<file path="src/rtl/rv2t_mem_arbiter.sv">
// rv2t_mem_arbiter
// Shares the RV2T single memory port between instruction fetch (read-only)
// and load/store (read/write). Request pulses are captured into per-port
// pending slots, granted one at a time (round-robin on ties) and run against
// the memory enable/ack handshake. A watchdog aborts transactions whose ack
// never arrives.
module rv2t_mem_arbiter #(
    parameter int ADDR_WIDTH     = 32,
    parameter int DATA_WIDTH     = 32,
    parameter int TIMEOUT_CYCLES = 255
) (
    input  logic                    clk,
    input  logic                    reset_n,
    input  logic                    sync_reset,
    input  logic                    fetch_read_enable,
    input  logic [ADDR_WIDTH-1:0]   fetch_read_addr,
    output logic                    fetch_read_done,
    output logic [DATA_WIDTH-1:0]   fetch_read_data,
    input  logic                    data_read_enable,
    input  logic                    data_write_enable,
    input  logic [ADDR_WIDTH-1:0]   data_addr,
    input  logic [DATA_WIDTH-1:0]   data_wdata,
    input  logic [DATA_WIDTH/8-1:0] data_byte_enable,
    output logic                    data_done,
    output logic [DATA_WIDTH-1:0]   data_rdata,
    output logic                    mem_enable,
    output logic                    mem_write,
    output logic [ADDR_WIDTH-1:0]   mem_addr,
    output logic [DATA_WIDTH-1:0]   mem_wdata,
    output logic [DATA_WIDTH/8-1:0] mem_byte_enable,
    input  logic                    mem_ack,
    input  logic [DATA_WIDTH-1:0]   mem_rdata,
    output logic                    mem_timeout
);

    localparam int BE_W = DATA_WIDTH / 8;
    // A zero timeout disables the watchdog; keep the counter one bit wide then.
    localparam int WD_W = (TIMEOUT_CYCLES > 0) ? $clog2(TIMEOUT_CYCLES + 1) : 1;
    localparam logic [WD_W-1:0] WD_MAX = WD_W'(TIMEOUT_CYCLES);
    localparam logic [WD_W-1:0] WD_ONE = WD_W'(1);
    localparam logic            WD_EN  = (TIMEOUT_CYCLES > 0) ? 1'b1 : 1'b0;

    localparam logic PORT_FETCH = 1'b0;
    localparam logic PORT_DATA  = 1'b1;

    typedef enum logic [0:0] {
        S_IDLE = 1'b0,
        S_BUSY = 1'b1
    } state_t;

    state_t            state_r;
    state_t            state_nxt_s;

    // Captured request slots
    logic                  fetch_pend_r;
    logic [ADDR_WIDTH-1:0] fetch_addr_r;
    logic                  data_pend_r;
    logic [ADDR_WIDTH-1:0] data_addr_r;
    logic [DATA_WIDTH-1:0] data_wdata_r;
    logic [BE_W-1:0]       data_be_r;
    logic                  data_write_r;

    // Transaction bookkeeping
    logic                  owner_r;
    logic                  owner_write_r;
    logic                  last_grant_r;
    logic [WD_W-1:0]       wd_r;

    // Registered outputs
    logic                  fetch_read_done_r;
    logic [DATA_WIDTH-1:0] fetch_read_data_r;
    logic                  data_done_r;
    logic [DATA_WIDTH-1:0] data_rdata_r;
    logic                  mem_enable_r;
    logic                  mem_write_r;
    logic [ADDR_WIDTH-1:0] mem_addr_r;
    logic [DATA_WIDTH-1:0] mem_wdata_r;
    logic [BE_W-1:0]       mem_be_r;
    logic                  mem_timeout_r;

    // Decode signals
    logic grant_s;
    logic grant_sel_s;
    logic ack_s;
    logic abort_s;
    logic wd_expire_s;
    logic fetch_accept_s;
    logic data_accept_s;

    assign wd_expire_s = WD_EN && (wd_r == WD_MAX);

    // A port is refused while its slot is full or its transaction is in flight.
    assign fetch_accept_s = fetch_read_enable && !fetch_pend_r &&
                            !((state_r == S_BUSY) && (owner_r == PORT_FETCH));
    assign data_accept_s  = (data_read_enable || data_write_enable) && !data_pend_r &&
                            !((state_r == S_BUSY) && (owner_r == PORT_DATA));

    // FSM state register
    always_ff @(posedge clk or negedge reset_n) begin
        if (!reset_n) begin
            state_r <= S_IDLE;
        end else if (sync_reset) begin
            state_r <= S_IDLE;
        end else begin
            state_r <= state_nxt_s;
        end
    end

    // FSM next-state decode
    always_comb begin
        state_nxt_s = state_r;
        case (state_r)
            S_IDLE: begin
                if (fetch_pend_r || data_pend_r) begin
                    state_nxt_s = S_BUSY;
                end else begin
                    state_nxt_s = S_IDLE;
                end
            end
            S_BUSY: begin
                if (mem_ack || wd_expire_s) begin
                    state_nxt_s = S_IDLE;
                end else begin
                    state_nxt_s = S_BUSY;
                end
            end
            default: state_nxt_s = S_IDLE;
        endcase
    end

    // FSM output decode: grant selection in idle, completion/abort in busy
    always_comb begin
        grant_s     = 1'b0;
        grant_sel_s = PORT_FETCH;
        ack_s       = 1'b0;
        abort_s     = 1'b0;
        case (state_r)
            S_IDLE: begin
                if (fetch_pend_r && data_pend_r) begin
                    grant_s     = 1'b1;
                    grant_sel_s = (last_grant_r == PORT_FETCH) ? PORT_DATA : PORT_FETCH;
                end else if (data_pend_r) begin
                    grant_s     = 1'b1;
                    grant_sel_s = PORT_DATA;
                end else if (fetch_pend_r) begin
                    grant_s     = 1'b1;
                    grant_sel_s = PORT_FETCH;
                end else begin
                    grant_s     = 1'b0;
                    grant_sel_s = PORT_FETCH;
                end
            end
            S_BUSY: begin
                // An ack in the final watchdog cycle wins over the abort.
                if (mem_ack) begin
                    ack_s = 1'b1;
                end else if (wd_expire_s) begin
                    abort_s = 1'b1;
                end else begin
                    ack_s   = 1'b0;
                    abort_s = 1'b0;
                end
            end
            default: begin
                grant_s = 1'b0;
            end
        endcase
    end

    // Fetch request slot: capture on accepted pulse, release on grant
    always_ff @(posedge clk or negedge reset_n) begin
        if (!reset_n) begin
            fetch_pend_r <= 1'b0;
            fetch_addr_r <= {ADDR_WIDTH{1'b0}};
        end else if (sync_reset) begin
            fetch_pend_r <= 1'b0;
            fetch_addr_r <= {ADDR_WIDTH{1'b0}};
        end else if (fetch_accept_s) begin
            fetch_pend_r <= 1'b1;
            fetch_addr_r <= fetch_read_addr;
        end else if (grant_s && (grant_sel_s == PORT_FETCH)) begin
            fetch_pend_r <= 1'b0;
        end
    end

    // Load/store request slot: write wins when both enables pulse together
    always_ff @(posedge clk or negedge reset_n) begin
        if (!reset_n) begin
            data_pend_r  <= 1'b0;
            data_addr_r  <= {ADDR_WIDTH{1'b0}};
            data_wdata_r <= {DATA_WIDTH{1'b0}};
            data_be_r    <= {BE_W{1'b0}};
            data_write_r <= 1'b0;
        end else if (sync_reset) begin
            data_pend_r  <= 1'b0;
            data_addr_r  <= {ADDR_WIDTH{1'b0}};
            data_wdata_r <= {DATA_WIDTH{1'b0}};
            data_be_r    <= {BE_W{1'b0}};
            data_write_r <= 1'b0;
        end else if (data_accept_s) begin
            data_pend_r  <= 1'b1;
            data_addr_r  <= data_addr;
            data_wdata_r <= data_wdata;
            data_be_r    <= data_byte_enable;
            data_write_r <= data_write_enable;
        end else if (grant_s && (grant_sel_s == PORT_DATA)) begin
            data_pend_r <= 1'b0;
        end
    end

    // Memory request outputs: one-cycle enable, fields held until next grant
    always_ff @(posedge clk or negedge reset_n) begin
        if (!reset_n) begin
            mem_enable_r  <= 1'b0;
            mem_write_r   <= 1'b0;
            mem_addr_r    <= {ADDR_WIDTH{1'b0}};
            mem_wdata_r   <= {DATA_WIDTH{1'b0}};
            mem_be_r      <= {BE_W{1'b0}};
            owner_r       <= PORT_FETCH;
            owner_write_r <= 1'b0;
        end else if (sync_reset) begin
            mem_enable_r  <= 1'b0;
            mem_write_r   <= 1'b0;
            mem_addr_r    <= {ADDR_WIDTH{1'b0}};
            mem_wdata_r   <= {DATA_WIDTH{1'b0}};
            mem_be_r      <= {BE_W{1'b0}};
            owner_r       <= PORT_FETCH;
            owner_write_r <= 1'b0;
        end else if (grant_s) begin
            mem_enable_r <= 1'b1;
            owner_r      <= grant_sel_s;
            if (grant_sel_s == PORT_DATA) begin
                mem_write_r   <= data_write_r;
                mem_addr_r    <= data_addr_r;
                mem_wdata_r   <= data_wdata_r;
                mem_be_r      <= data_be_r;
                owner_write_r <= data_write_r;
            end else begin
                mem_write_r   <= 1'b0;
                mem_addr_r    <= fetch_addr_r;
                mem_wdata_r   <= {DATA_WIDTH{1'b0}};
                mem_be_r      <= {BE_W{1'b0}};
                owner_write_r <= 1'b0;
            end
        end else begin
            mem_enable_r <= 1'b0;
        end
    end

    // Watchdog: cleared at issue, counts busy cycles and saturates
    always_ff @(posedge clk or negedge reset_n) begin
        if (!reset_n) begin
            wd_r <= {WD_W{1'b0}};
        end else if (sync_reset) begin
            wd_r <= {WD_W{1'b0}};
        end else if (grant_s) begin
            wd_r <= {WD_W{1'b0}};
        end else if ((state_r == S_BUSY) && (wd_r != WD_MAX)) begin
            wd_r <= wd_r + WD_ONE;
        end
    end

    // Completion: done pulses, returned data, abort flag and round-robin pointer
    always_ff @(posedge clk or negedge reset_n) begin
        if (!reset_n) begin
            fetch_read_done_r <= 1'b0;
            fetch_read_data_r <= {DATA_WIDTH{1'b0}};
            data_done_r       <= 1'b0;
            data_rdata_r      <= {DATA_WIDTH{1'b0}};
            mem_timeout_r     <= 1'b0;
            last_grant_r      <= PORT_FETCH;
        end else if (sync_reset) begin
            fetch_read_done_r <= 1'b0;
            fetch_read_data_r <= {DATA_WIDTH{1'b0}};
            data_done_r       <= 1'b0;
            data_rdata_r      <= {DATA_WIDTH{1'b0}};
            mem_timeout_r     <= 1'b0;
            last_grant_r      <= PORT_FETCH;
        end else begin
            fetch_read_done_r <= 1'b0;
            data_done_r       <= 1'b0;
            mem_timeout_r     <= abort_s;
            if (ack_s || abort_s) begin
                last_grant_r <= owner_r;
                if (owner_r == PORT_DATA) begin
                    data_done_r  <= 1'b1;
                    data_rdata_r <= (ack_s && !owner_write_r) ? mem_rdata : {DATA_WIDTH{1'b0}};
                end else begin
                    fetch_read_done_r <= 1'b1;
                    fetch_read_data_r <= ack_s ? mem_rdata : {DATA_WIDTH{1'b0}};
                end
            end
        end
    end

    assign fetch_read_done = fetch_read_done_r;
    assign fetch_read_data = fetch_read_data_r;
    assign data_done       = data_done_r;
    assign data_rdata      = data_rdata_r;
    assign mem_enable      = mem_enable_r;
    assign mem_write       = mem_write_r;
    assign mem_addr        = mem_addr_r;
    assign mem_wdata       = mem_wdata_r;
    assign mem_byte_enable = mem_be_r;
    assign mem_timeout     = mem_timeout_r;

endmodule

</file>
<file path="config.mk">
export PLATFORM = asap7
export DESIGN_NAME = rv2t_mem_arbiter
export DESIGN_NICKNAME = d
export VERILOG_FILES = /design/src/rtl/rv2t_mem_arbiter.sv
export SDC_FILE = /design/constraint.sdc
export NUM_CORES = 1
export LEC_CHECK = 0
export ABC_CLOCK_PERIOD_IN_PS = 310
export BUFFER_PORTS_ARGS = -buffer_cell BUFx2_ASAP7_75t_R
export CAP_MARGIN = 20
export CORE_MARGIN = 2.5
export CORE_UTILIZATION = 45
export CORNER = TC
export DETAILED_ROUTE_END_ITERATION = 8
export PLACE_DENSITY = 0.69
export SLEW_MARGIN = 20
export SYNTH_ARGS = -nofsm -noshare
export SYNTH_HDL_FRONTEND = slang
export SYNTH_SLANG_ARGS = --single-unit
</file>
<file path="constraint.sdc">
# times in ps, capacitances in fF
create_clock -name clk -period 310 [get_ports clk]
set_input_delay 46.5 -clock clk [delete_from_list [all_inputs] [get_ports clk]]
set_output_delay 46.5 -clock clk [all_outputs]
set_load 1 [all_outputs]
</file>
==> key figures, run 1 <==
Die
  – Area of the die: 584.4 um2
  – Standard-cell row count: 70
  – Initial core utilization: between 40% and 50%
  – Die width: 24.17 um
  – IO Count: 276
  – Height of the die: 24.17 um
  – Core area: roughly 360 um2

Logic synthesis
  – Simple-gate area share of the yosys netlist: 14.06%
  – Area share of the largest cell type after synthesis: 57.51%
  – Cell count after synthesis: 1037
  – Post-synthesis cell type with the largest combined area: DFFASRHQNx1
  – Seq/Total Area, Yosys: about 58%
  – Leading cell types by total area after synthesis: DFFASRHQNx1 (58%), NAND2x1 (11%), OA211x2 (7.5%)
  – Mean area per synthesized cell: 0.1596 um2
  – Share of synthesized cell area in full adder, half adder and majority cells: 0%
  – Count of yosys warnings during synthesis: 1
  – Synthesized flop and latch total: 251
  – Async SR Flop Fraction: 100.0%
  – Leading cell type by number of instances after synthesis: DFFASRHQNx1
  – Combined area of all synthesized cells: 165.5 um2
  – Post-synth cell types: 25
  – Largest family of logic cells by synthesized area: compound AO/OA/AOI/OAI gates
  – Fraction of the mapped netlist area in compound gates: 20.45%
  – Synth Flop Type: DFFASRHQNx1
  – Xor/xnor cell area share of the yosys netlist: 0%
  – Post-synth top cells: DFFASRHQNx1 (251), NAND2x1 (204), INVx1 (145), OA211x2 (107), BUFx2 (73)

Clock network
  – Clock tree from TritonCTS: built
  – Clock Latency Late Sink: 103 ps
  – Post-CTS setup-driven buffer insertion count: 0
  – Number of buffers created by CTS: 30
  – H-tree Lvls: 1
  – CTS Sinks: approximately 250
  – Clock Tree Root: BUFx4
  – Maximum root-to-sink buffer count: 3
  – Total of cells resized after clock tree synthesis: 0
  – Clock-pin slew reported for the worst setup and hold paths after clock tree synthesis: between 15 and 20 ps

STA
  – Relative max-transition margin: 29.36%
  – Endpoints failing hold: 0
  – Final setup skew: 8.681 ps
  – Final period util: about 96%
  – Post-route minimum period: 296.7 ps
  – Total negative slack for setup checks: 0 ps
  – Transition time of the tightest slew-check pin: approximately 230 ps
  – Max Fclk: 3.371 GHz
  – Setup violations, final: 0
  – RSZ-0062 raised after global routing: false
  – Total count of max-transition violations in the final report: 0

Power
  – Maximum ir drop on the vdd rail: 0.003648 V
  – Pleak: 159.0 nW
  – Power density relative to cell area: 8890 nW/um2

Final layout
  – Area grow syn2layout: 39.24%
  – Total area of sequential cells: 95.15 um2
  – Final net count: 2006
  – Antenna cell count: 0
  – Filler Cell Count: 1817
  – Final std cells w/o fill: around 2000
  – Share of cells above drive strength 1: 42.52%
  – Utilization after layout: 63.77%
  – Multi-input gate area in the final layout: 57.23 um2

Worst setup path
  – Launching element of the worst setup path: state_r
  – Kind of critical path: reg -> reg
  – Required time at the worst-slack endpoint: 388 ps
  – Arrival time of the worst setup path: 375 ps
  – Crit. End Element: flop
  – Worst Reg-to-Reg Cells: 5
  – Maximum fanout along the worst path: 23
  – R2R Path End: data_addr_r[5]
  – Minimum setup slack among reg-to-reg paths: 13 ps
  – Startpoint types: flop
  – Worst reg2reg path startpoint: state_r
  – Crit path capture: data_addr_r[5]

GRT
  – Via count of the first global-routing pass: 12146
  – Maximum number of pins on one net before global-route repair: 90
  – Total congestion overflow after global routing: 0
  – Overall track demand over capacity in global routing: 8.892%
  – Global-route wire length before repair: 6833 um

Routing
  – Iter 0 DRT Violations: 376
  – # DRC: 0
  – Wirelength, routed: 4531 um
  – Total vias in the final route: 13359
  – Routed wirelength normalized by instance count: 2.236 um
  – Antenna viol nets, final: 0
  – Count of TritonRoute iterations in the first routing pass: 4
  – Mean number of vias per cell: 6.594

Placed design
  – Estimated wirelength of the detail-placed design: 3063 um
  – Routability congestion estimate: 0.5450
  – Number of port buffers: 275
  – Total placed cells including tap cells: 1659

Run status
  – Status: complete, no violations

Worst hold path
  – Class of the tightest hold or removal check: in -> reg
  – Worst hold start: mem_rdata[31]

Job
  – Count of max-cap constraint violations: 0
-- critical path, stage by stage (launching register included) --
cell,delay [ps]
DFFASRHQNx1,70
NOR2x1,22
OR3x1,76
BUFx6f,49
NAND2x1,16
OA211x2,28
-- power breakdown --
part	switching [mW]	internal [mW]	leakage, nW
sequential	0.0545	0.704	37.6
combinational	0.262	0.227	111
clock	0.333	0.467	10.3
-- worst min path at each step --
stage                                     end  slack [ps]  cells after the start
after global placement          mem_wdata[14]          56                      1
final                     fetch_read_data[31]           6                      5
after detailed placement     data_wdata_r[14]          56                      1
after CTS                 fetch_read_data[18]        0.02                      5
after floorplan                data_addr_r[0]          25                      0
after global routing           data_rdata[28]        0.09                      4
-- per-stage QoR --
step / power, mW / setup WS [ps] / cell area [um2] / hold slack (ps)
final: 2.048 / 13.32 / 230.4 / 5.914
after global routing: 2.119 / 2.111 / 230.4 / 0.09322
after CTS: 2.048 / 13.95 / 228.0 / 0.02200
after detailed placement: 1.191 / 22.52 / 199.1 / 55.95
after global placement: 1.188 / 27.65 / 199.1 / 56.31
after floorplan: 1.061 / 32.01 / 176.4 / 25.34
-- cell usage in the layout, fill, tap and decap left out, drive strengths merged --
| cell type | instances |
|---|---|
| OR4 | 3 |
| AO21 | 40 |
| INV | 145 |
| AND2 | 2 |
| NOR2 | 39 |
| AO32 | 64 |
| DFFASRHQN | 251 |
| BUF | 684 |
| OR3 | 4 |
| NAND2 | 204 |
| OR2 | 1 |
| OA21 | 2 |
| TIEHI | 251 |
| AOI21 | 35 |
| AOI211 | 1 |
| AND3 | 5 |
| OAI21 | 5 |
| OA211 | 107 |
| AND4 | 3 |
| OAI22 | 37 |
| OR5 | 3 |
-- logic make-up (layout without fill, tap and decap cells) --
| kind of cell | Yosys count | after routing |
|---|---|---|
| flops | 251 | 251 |
| compound gates | 290 | 291 |
| simple gates | 264 | 264 |
| other cells | 1 | 251 |
| buf+inv | 231 | 829 |
-- sequential cells by signal (all words and copies together), names as in the netlist, 4 cells and up --
register / count
data_addr_r: 32
data_be_r: 4
data_rdata: 32
data_wdata_r: 32
fetch_addr_r: 32
fetch_read_data: 32
mem_addr: 32
mem_byte_enable: 4
mem_wdata: 32
wd_r: 8
-- metal layers --
layer	track usage (%)	up-vias	routed length, um
M3	17.75	972	2132
M6	0	0	0
M5	2.396	0	225
M2	19.42	7313	1557
M4	3.948	174	615
M7	0	-	0
M1	-	4900	-
-- repair_timing --
item	4_1_cts	5_1_grt
hold buffers	291	22
endpoints found under the hold margin	221	28
endpoints found under the setup margin	0	7
-- cell type report --
type / count / share of cell area (%)
inverters: 145 / 2.759
well taps: 140 / 1.772
multi-input cells: 555 / 24.84
tie cells: 251 / 4.765
repair buffers: 633 / 21.19
clock buffers: 51 / 3.373
flip-flops and latches: 251 / 41.30
(Power assumes the default switching activity.)
==> run 2, diff against run 1 <==
--- a/config.mk
+++ b/config.mk
@@ -12,7 +12,10 @@
 export CORE_UTILIZATION = 45
 export CORNER = TC
 export DETAILED_ROUTE_END_ITERATION = 8
+export GPL_TIMING_DRIVEN = 0
+export HOLD_SLACK_MARGIN = 2.0
 export PLACE_DENSITY = 0.69
+export SETUP_SLACK_MARGIN = 40.0
 export SLEW_MARGIN = 20
 export SYNTH_ARGS = -nofsm -noshare
 export SYNTH_HDL_FRONTEND = slang
==> key figures, run 2 (synthesis gave the netlist of run 1 again) <==
Run status
  – Status: complete, no violations (unchanged)

Routing
  – Count of TritonRoute iterations in the first routing pass: 4 (unchanged)
  – # DRC: 0 (unchanged)
  – M2 layer wirelength in the final routing: 1626 um (was 1557 um)
  – Highest Signal Layer: M6 (was M5)
  – Sum of M4 wire segment lengths after detailed routing: 673 um (was 615 um)
  – Mean number of vias per cell: 6.454 (was 6.594)
  – Iter 0 DRT Violations: 345 (was 376)
  – Antenna viol nets, final: 0 (unchanged)
  – Routed wirelength normalized by instance count: 2.267 um (was 2.236 um)
  – M3 wirelength from detailed routing: 2390 um (was 2132 um)
  – Total vias in the final route: 14044 (was 13359)
  – Wirelength, routed: 4933 um (was 4531 um)

Worst setup path
  – R2R Path End: mem_addr[15] (was data_addr_r[5])
  – Worst reg2reg path startpoint: state_r (unchanged)
  – Arrival time of the worst setup path: 352 ps (was 375 ps)
  – Minimum setup slack among reg-to-reg paths: 39 ps (was 13 ps)
  – Worst Reg-to-Reg Cells: 6 (was 5)
  – Kind of critical path: reg -> reg (unchanged)
  – Required time at the worst-slack endpoint: 390 ps (was 388 ps)
  – Startpoint types: flop (unchanged)
  – Crit. End Element: flop (unchanged)
  – Maximum fanout along the worst path: 10 (was 23)

Clock network
  – Clock Tree Root: BUFx4 (unchanged)
  – Number of buffers created by CTS: 30 (unchanged)
  – Clock tree from TritonCTS: built (unchanged)
  – Maximum root-to-sink buffer count: 3 (unchanged)
  – Clock-pin slew reported for the worst setup and hold paths after clock tree synthesis: 17 ps (about the same)
  – H-tree Lvls: 1 (unchanged)
  – Clock Latency Late Sink: 104 ps (was 103 ps)
  – CTS Sinks: 251 (unchanged)

Power
  – Final Total Pwr: 2.142 mW (was 2.048 mW)
  – Power density relative to cell area: 8819 nW/um2 (was 8890 nW/um2)
  – Maximum ir drop on the vdd rail: 0.004226 V (was 0.003648 V)
  – Pleak: 174.5 nW (was 159.0 nW)

Worst hold path
  – Cells on Worst Hold Path: 4 (was 5)
  – Class of the tightest hold or removal check: in -> reg (unchanged)
  – End point of the most critical hold path: data_wdata_r[31] (was fetch_read_data[31])
  – Worst hold start: data_wdata[31] (was mem_rdata[31])

Placed design
  – Number of port buffers: 274 (was 275)
  – Setup slack after placement: -12.95 ps (was 22.52 ps)
  – Estimated wirelength of the detail-placed design: 3375 um (was 3063 um)
  – Total placed cells including tap cells: 1704 (was 1659)
  – Placement-stage cell area: 201.9 um2 (was 199.1 um2)
  – Routability congestion estimate: 0.5699 (was 0.5450)

GRT
  – Global-route wire length before repair: 7265 um (was 6833 um)
  – Overall track demand over capacity in global routing: 9.592% (was 8.892%)
  – Via count of the first global-routing pass: 12928 (was 12146)
  – Maximum number of pins on one net before global-route repair: 82 (was 90)
  – Total congestion overflow after global routing: 0 (unchanged)

STA
  – Relative max-transition margin: 51.32% (was 29.36%)
  – Total count of max-transition violations in the final report: 0 (unchanged)
  – Transition time of the tightest slew-check pin: 155.8 ps (was 226.0 ps)
  – Total negative slack for setup checks: 0 ps (unchanged)
  – Final period util: 87.58% (was 95.70%)
  – RSZ-0062 raised after global routing: true (was false)
  – Max Fclk: 3.683 GHz (was 3.371 GHz)
  – Final setup skew: 8.329 ps (was 8.681 ps)
  – Endpoints failing hold: 0 (unchanged)
  – Post-route minimum period: 271.5 ps (was 296.7 ps)
  – Setup violations, final: 0 (unchanged)
  – Worst Hold Margin: 9.858 ps (was 5.914 ps)
  – Final worst slack: 38.51 ps (was 13.32 ps)

Final layout
  – Area grow syn2layout: 46.80% (was 39.24%)
  – Finished Cell Area: 242.9 um2 (was 230.4 um2)
  – Share of cells above drive strength 1: 46.81% (was 42.52%)
  – Most frequent standard cell in the layout excluding fill and tap cells: BUFx2 (unchanged)
  – Utilization after layout: 67.23% (was 63.77%)
  – Filler Cell Count: 1767 (was 1817)
  – Highest-count cells in the layout ignoring fill and taps: BUFx2 (718), DFFASRHQNx1 (251), TIEHIx1 (251), NAND2x1 (204), INVx1 (144) (was BUFx2 (596), DFFASRHQNx1 (251), TIEHIx1 (251), NAND2x1 (204), INVx1 (144))
  – Final std cells w/o fill: 2176 (was 2026)
  – Final net count: 2152 (was 2006)
  – Antenna cell count: 0 (unchanged)

Die
  – Area of the die: 584.4 um2 (unchanged)
  – Die width: 24.17 um (unchanged)
  – Height of the die: 24.17 um (unchanged)
  – IO Count: 276 (unchanged)
  – Core area: 361.3 um2 (unchanged)
  – Initial core utilization: 45.80% (unchanged)
  – Standard-cell row count: 70 (unchanged)

Job
  – Count of max-cap constraint violations: 0 (unchanged)
==> run 2: worst max-delay path by stage <==
stage,slack [ps],to,startpoint
2_1_floorplan,32,data_rdata[11],wd_r[0]
3_3_place_gp,-209,fetch_addr_r[24],reset_n
3_5_place_dp,-13,data_wdata_r[2],owner_r
4_1_cts,35,data_wdata_r[2],state_r
5_1_grt,33,mem_addr[9],state_r
6_report,39,mem_addr[15],state_r
==> run 2: what timing repair did <==
| action | 4_1_cts | 5_1_grt |
|---|---|---|
| pin swaps | 6 | 4 |
| gates cloned | 2 | 0 |
| hold buffers | 316 | 73 |
| endpoints found under the hold margin | 232 | 73 |
| endpoints found under the setup margin | 213 | 192 |
| setup buffers | 19 | 5 |
| gates resized for setup | 38 | 22 |
==> run 2: final cells by class <==
class	instances	area (um2)	share of cell area, %
Clock buffer	53	8.223	3.386
Multi-Input combinational cell	554	57.14	23.52
Timing Repair Buffer	694	52.72	21.71
Clock inverter	2	0.1458	0.06003
Sequential cell	251	95.15	39.17
Inverter	145	6.357	2.617
Tie cell	251	10.98	4.520
Buffer	86	8.092	3.332
Tap cell	140	4.082	1.681
==> run 2: critical path, cell delays in order (launching register included) <==
cell and delay, ps:
DFFASRHQNx1 72, BUFx6f 28, OA211x2 37, BUFx3 27, BUFx3 35, NAND2x1 16, AO32x1 26
==> run 2: per-layer routing <==
| layer | up-vias | GRT usage [%] |
|---|---|---|
| M1 | 5194 | - |
| M2 | 7591 | 20.32 |
| M3 | 1056 | 19.64 |
| M4 | 201 | 4.185 |
| M5 | 2 | 2.694 |
| M6 | 0 | 0 |
| M7 | - | 0 |
==> run 2: report_power, final <==
part	internal [mW]	total, mW	switching [mW]
Clock	0.498	0.843	0.345
Sequential	0.704	0.758	0.0544
Combinational	0.259	0.541	0.281
==> run 3, diff against run 2 <==
==> constraint.sdc (replaced) <==
# times in ps, capacitances in fF
create_clock -name clk -period 310 [get_ports clk]
set_input_delay 0 -clock clk [delete_from_list [all_inputs] [get_ports clk]]
set_output_delay 0 -clock clk [all_outputs]
set_load 1 [all_outputs]
==> key figures, run 3 (synthesis gave the netlist of run 1 again) <==
Run status
  – Status: complete, no violations (unchanged)

Worst setup path
  – Maximum fanout along the worst path: 10 (unchanged)
  – Startpoint types: flop (unchanged)
  – Required time at the worst-slack endpoint: 390 ps (about the same)
  – Crit. End Element: flop (unchanged)
  – Kind of critical path: reg -> reg (unchanged)
  – Arrival time of the worst setup path: 354 ps (was 352 ps)

Die
  – Standard-cell row count: 70 (unchanged)
  – Area of the die: 584.4 um2 (unchanged)
  – Height of the die: 24.17 um (unchanged)
  – Initial core utilization: 45.80% (unchanged)
  – IO Count: 276 (unchanged)
  – Die width: 24.17 um (unchanged)
  – Core area: 361.3 um2 (unchanged)

GRT
  – Maximum number of pins on one net before global-route repair: 82 (unchanged)
  – Total congestion overflow after global routing: 0 (unchanged)
  – Overall track demand over capacity in global routing: 9.880% (was 9.592%)
  – Global-route wire length before repair: 7465 um (was 7265 um)
  – Via count of the first global-routing pass: 13237 (was 12928)

Power
  – Power density relative to cell area: 8370 nW/um2 (was 8819 nW/um2)
  – Maximum ir drop on the vdd rail: 0.004157 V (was 0.004226 V)
  – Pleak: 196.4 nW (was 174.5 nW)

Placed design
  – Routability congestion estimate: 0.5699 (unchanged)
  – Number of port buffers: 274 (unchanged)
  – Total placed cells including tap cells: 1704 (unchanged)
  – Placement-stage cell area: 201.9 um2 (unchanged)
  – Setup slack after placement: -12.95 ps (unchanged)
  – Estimated wirelength of the detail-placed design: 3375 um (unchanged)

Final layout
  – Area grow syn2layout: 60.83% (was 46.80%)
  – Share of cells above drive strength 1: 53.93% (was 46.81%)
  – Final std cells w/o fill: 2491 (was 2176)
  – Finished Cell Area: 266.1 um2 (was 242.9 um2)
  – Most frequent standard cell in the layout excluding fill and tap cells: BUFx2 (unchanged)
  – Final net count: 2467 (was 2152)
  – Highest-count cells in the layout ignoring fill and taps: BUFx2 (1030), DFFASRHQNx1 (251), TIEHIx1 (251), NAND2x1 (204), INVx1 (144) (was BUFx2 (718), DFFASRHQNx1 (251), TIEHIx1 (251), NAND2x1 (204), INVx1 (144))
  – Antenna cell count: 0 (unchanged)
  – Utilization after layout: 73.65% (was 67.23%)

Routing
  – Total vias in the final route: 16123 (was 14044)
  – Routed wirelength normalized by instance count: 2.285 um (was 2.267 um)
  – Count of TritonRoute iterations in the first routing pass: 6 (was 4)
  – Highest Signal Layer: M5 (was M6)
  – M3 wirelength from detailed routing: 2872 um (was 2390 um)
  – # DRC: 0 (unchanged)
  – Wirelength, routed: 5691 um (was 4933 um)
  – Antenna viol nets, final: 0 (unchanged)
  – M2 layer wirelength in the final routing: 1799 um (was 1626 um)
  – Sum of M4 wire segment lengths after detailed routing: 764 um (was 673 um)
  – Iter 0 DRT Violations: 424 (was 345)
  – Mean number of vias per cell: 6.473 (was 6.454)

Clock network
  – CTS Sinks: 251 (unchanged)
  – Clock-pin slew reported for the worst setup and hold paths after clock tree synthesis: 17 ps (about the same)
  – H-tree Lvls: 1 (unchanged)
  – Clock Latency Late Sink: 105 ps (was 104 ps)
  – Number of buffers created by CTS: 30 (unchanged)
  – Clock Tree Root: BUFx4 (unchanged)
  – Clock tree from TritonCTS: built (unchanged)
  – Maximum root-to-sink buffer count: 3 (unchanged)

Job
  – Count of max-cap constraint violations: 0 (unchanged)

STA
  – Final worst slack: 36.54 ps (was 38.51 ps)
  – Post-route minimum period: 273.5 ps (was 271.5 ps)
  – Setup violations, final: 0 (unchanged)
  – Final setup skew: 9.070 ps (was 8.329 ps)
  – Final period util: 88.21% (was 87.58%)
  – Total negative slack for setup checks: 0 ps (unchanged)
  – Max Fclk: 3.657 GHz (was 3.683 GHz)
  – Relative max-transition margin: 37.91% (was 51.32%)
  – RSZ-0062 raised after global routing: true (unchanged)
  – Total count of max-transition violations in the final report: 0 (unchanged)
  – Endpoints failing hold: 0 (unchanged)
  – Transition time of the tightest slew-check pin: 198.7 ps (was 155.8 ps)

Worst hold path
  – Class of the tightest hold or removal check: in -> reg (unchanged)
-- run 3: cell count changes in the layout (fill, tap and decap cells not counted), sizes merged --
cell / change
BUF: +315
-- run 3: worst paths after layout --
kind	from	to	slack (ps)	cells after the start
max in group asynchronous	reset_n	mem_wdata[29]	173	9
max	state_r	mem_addr[10]	37	7
min	mem_rdata[18]	fetch_read_data[18]	8	8
min reg2reg	data_wdata_r[0]	mem_wdata[0]	55	1
min in group asynchronous	reset_n	mem_wdata[18]	14	8
max reg2reg	state_r	mem_addr[10]	37	7
-- run 3: repair_timing --
action / CTS / global route
setup buffers: 18 / 5
hold endpoints to repair: 390 / 124
cloned: 2 / 2
hold buffers: 358 / 345
endpoints found under the setup margin: 212 / 191
pin swaps: 6 / 4
-- run 3: area by class of cell --
| class | instances | area (um2) |
|---|---|---|
| clock buffer | 53 | 8.223 |
| sequential | 251 | 95.15 |
| tap | 140 | 4.082 |
| tie | 251 | 10.98 |
| multi-input combinational | 554 | 57.14 |
| clock inverter | 2 | 0.1458 |
| buffer | 86 | 8.238 |
| fill | 1516 | 95.19 |
| inverter | 145 | 6.357 |
| timing repair buffer | 1009 | 75.79 |
-- run 3: metrics by stage --
| stage | hold WS, ps | power [mW] |
|---|---|---|
| floorplan | -21.16 | 1.061 |
| global placement | 29.18 | 1.193 |
| detailed placement | 10.59 | 1.200 |
| CTS | -75.08 | 2.125 |
| global route | 2.452 | 2.291 |
| finish | 7.860 | 2.227 |
-- run 3: metal layers --
layer / global-route usage (%) / vias to the layer above
M1: - / 5824
M2: 21.07 / 8693
M3: 20.09 / 1400
M4: 4.132 / 206
M5: 2.991 / 0
M6: 0 / 0
M7: 0 / -
-- run 3: report_power, final --
group	switching [mW]	internal, mW
clock network	0.348	0.498
registers	0.0563	0.704
logic	0.309	0.312
-- run 3: worst max-delay path: stages (launching register included) --
cell         delay [ps]
DFFASRHQNx1          70
INVx1                20
BUFx6f               26
OR3x1                30
BUFx3                28
BUFx6f               28
NAND2x1              14
AO32x1               27
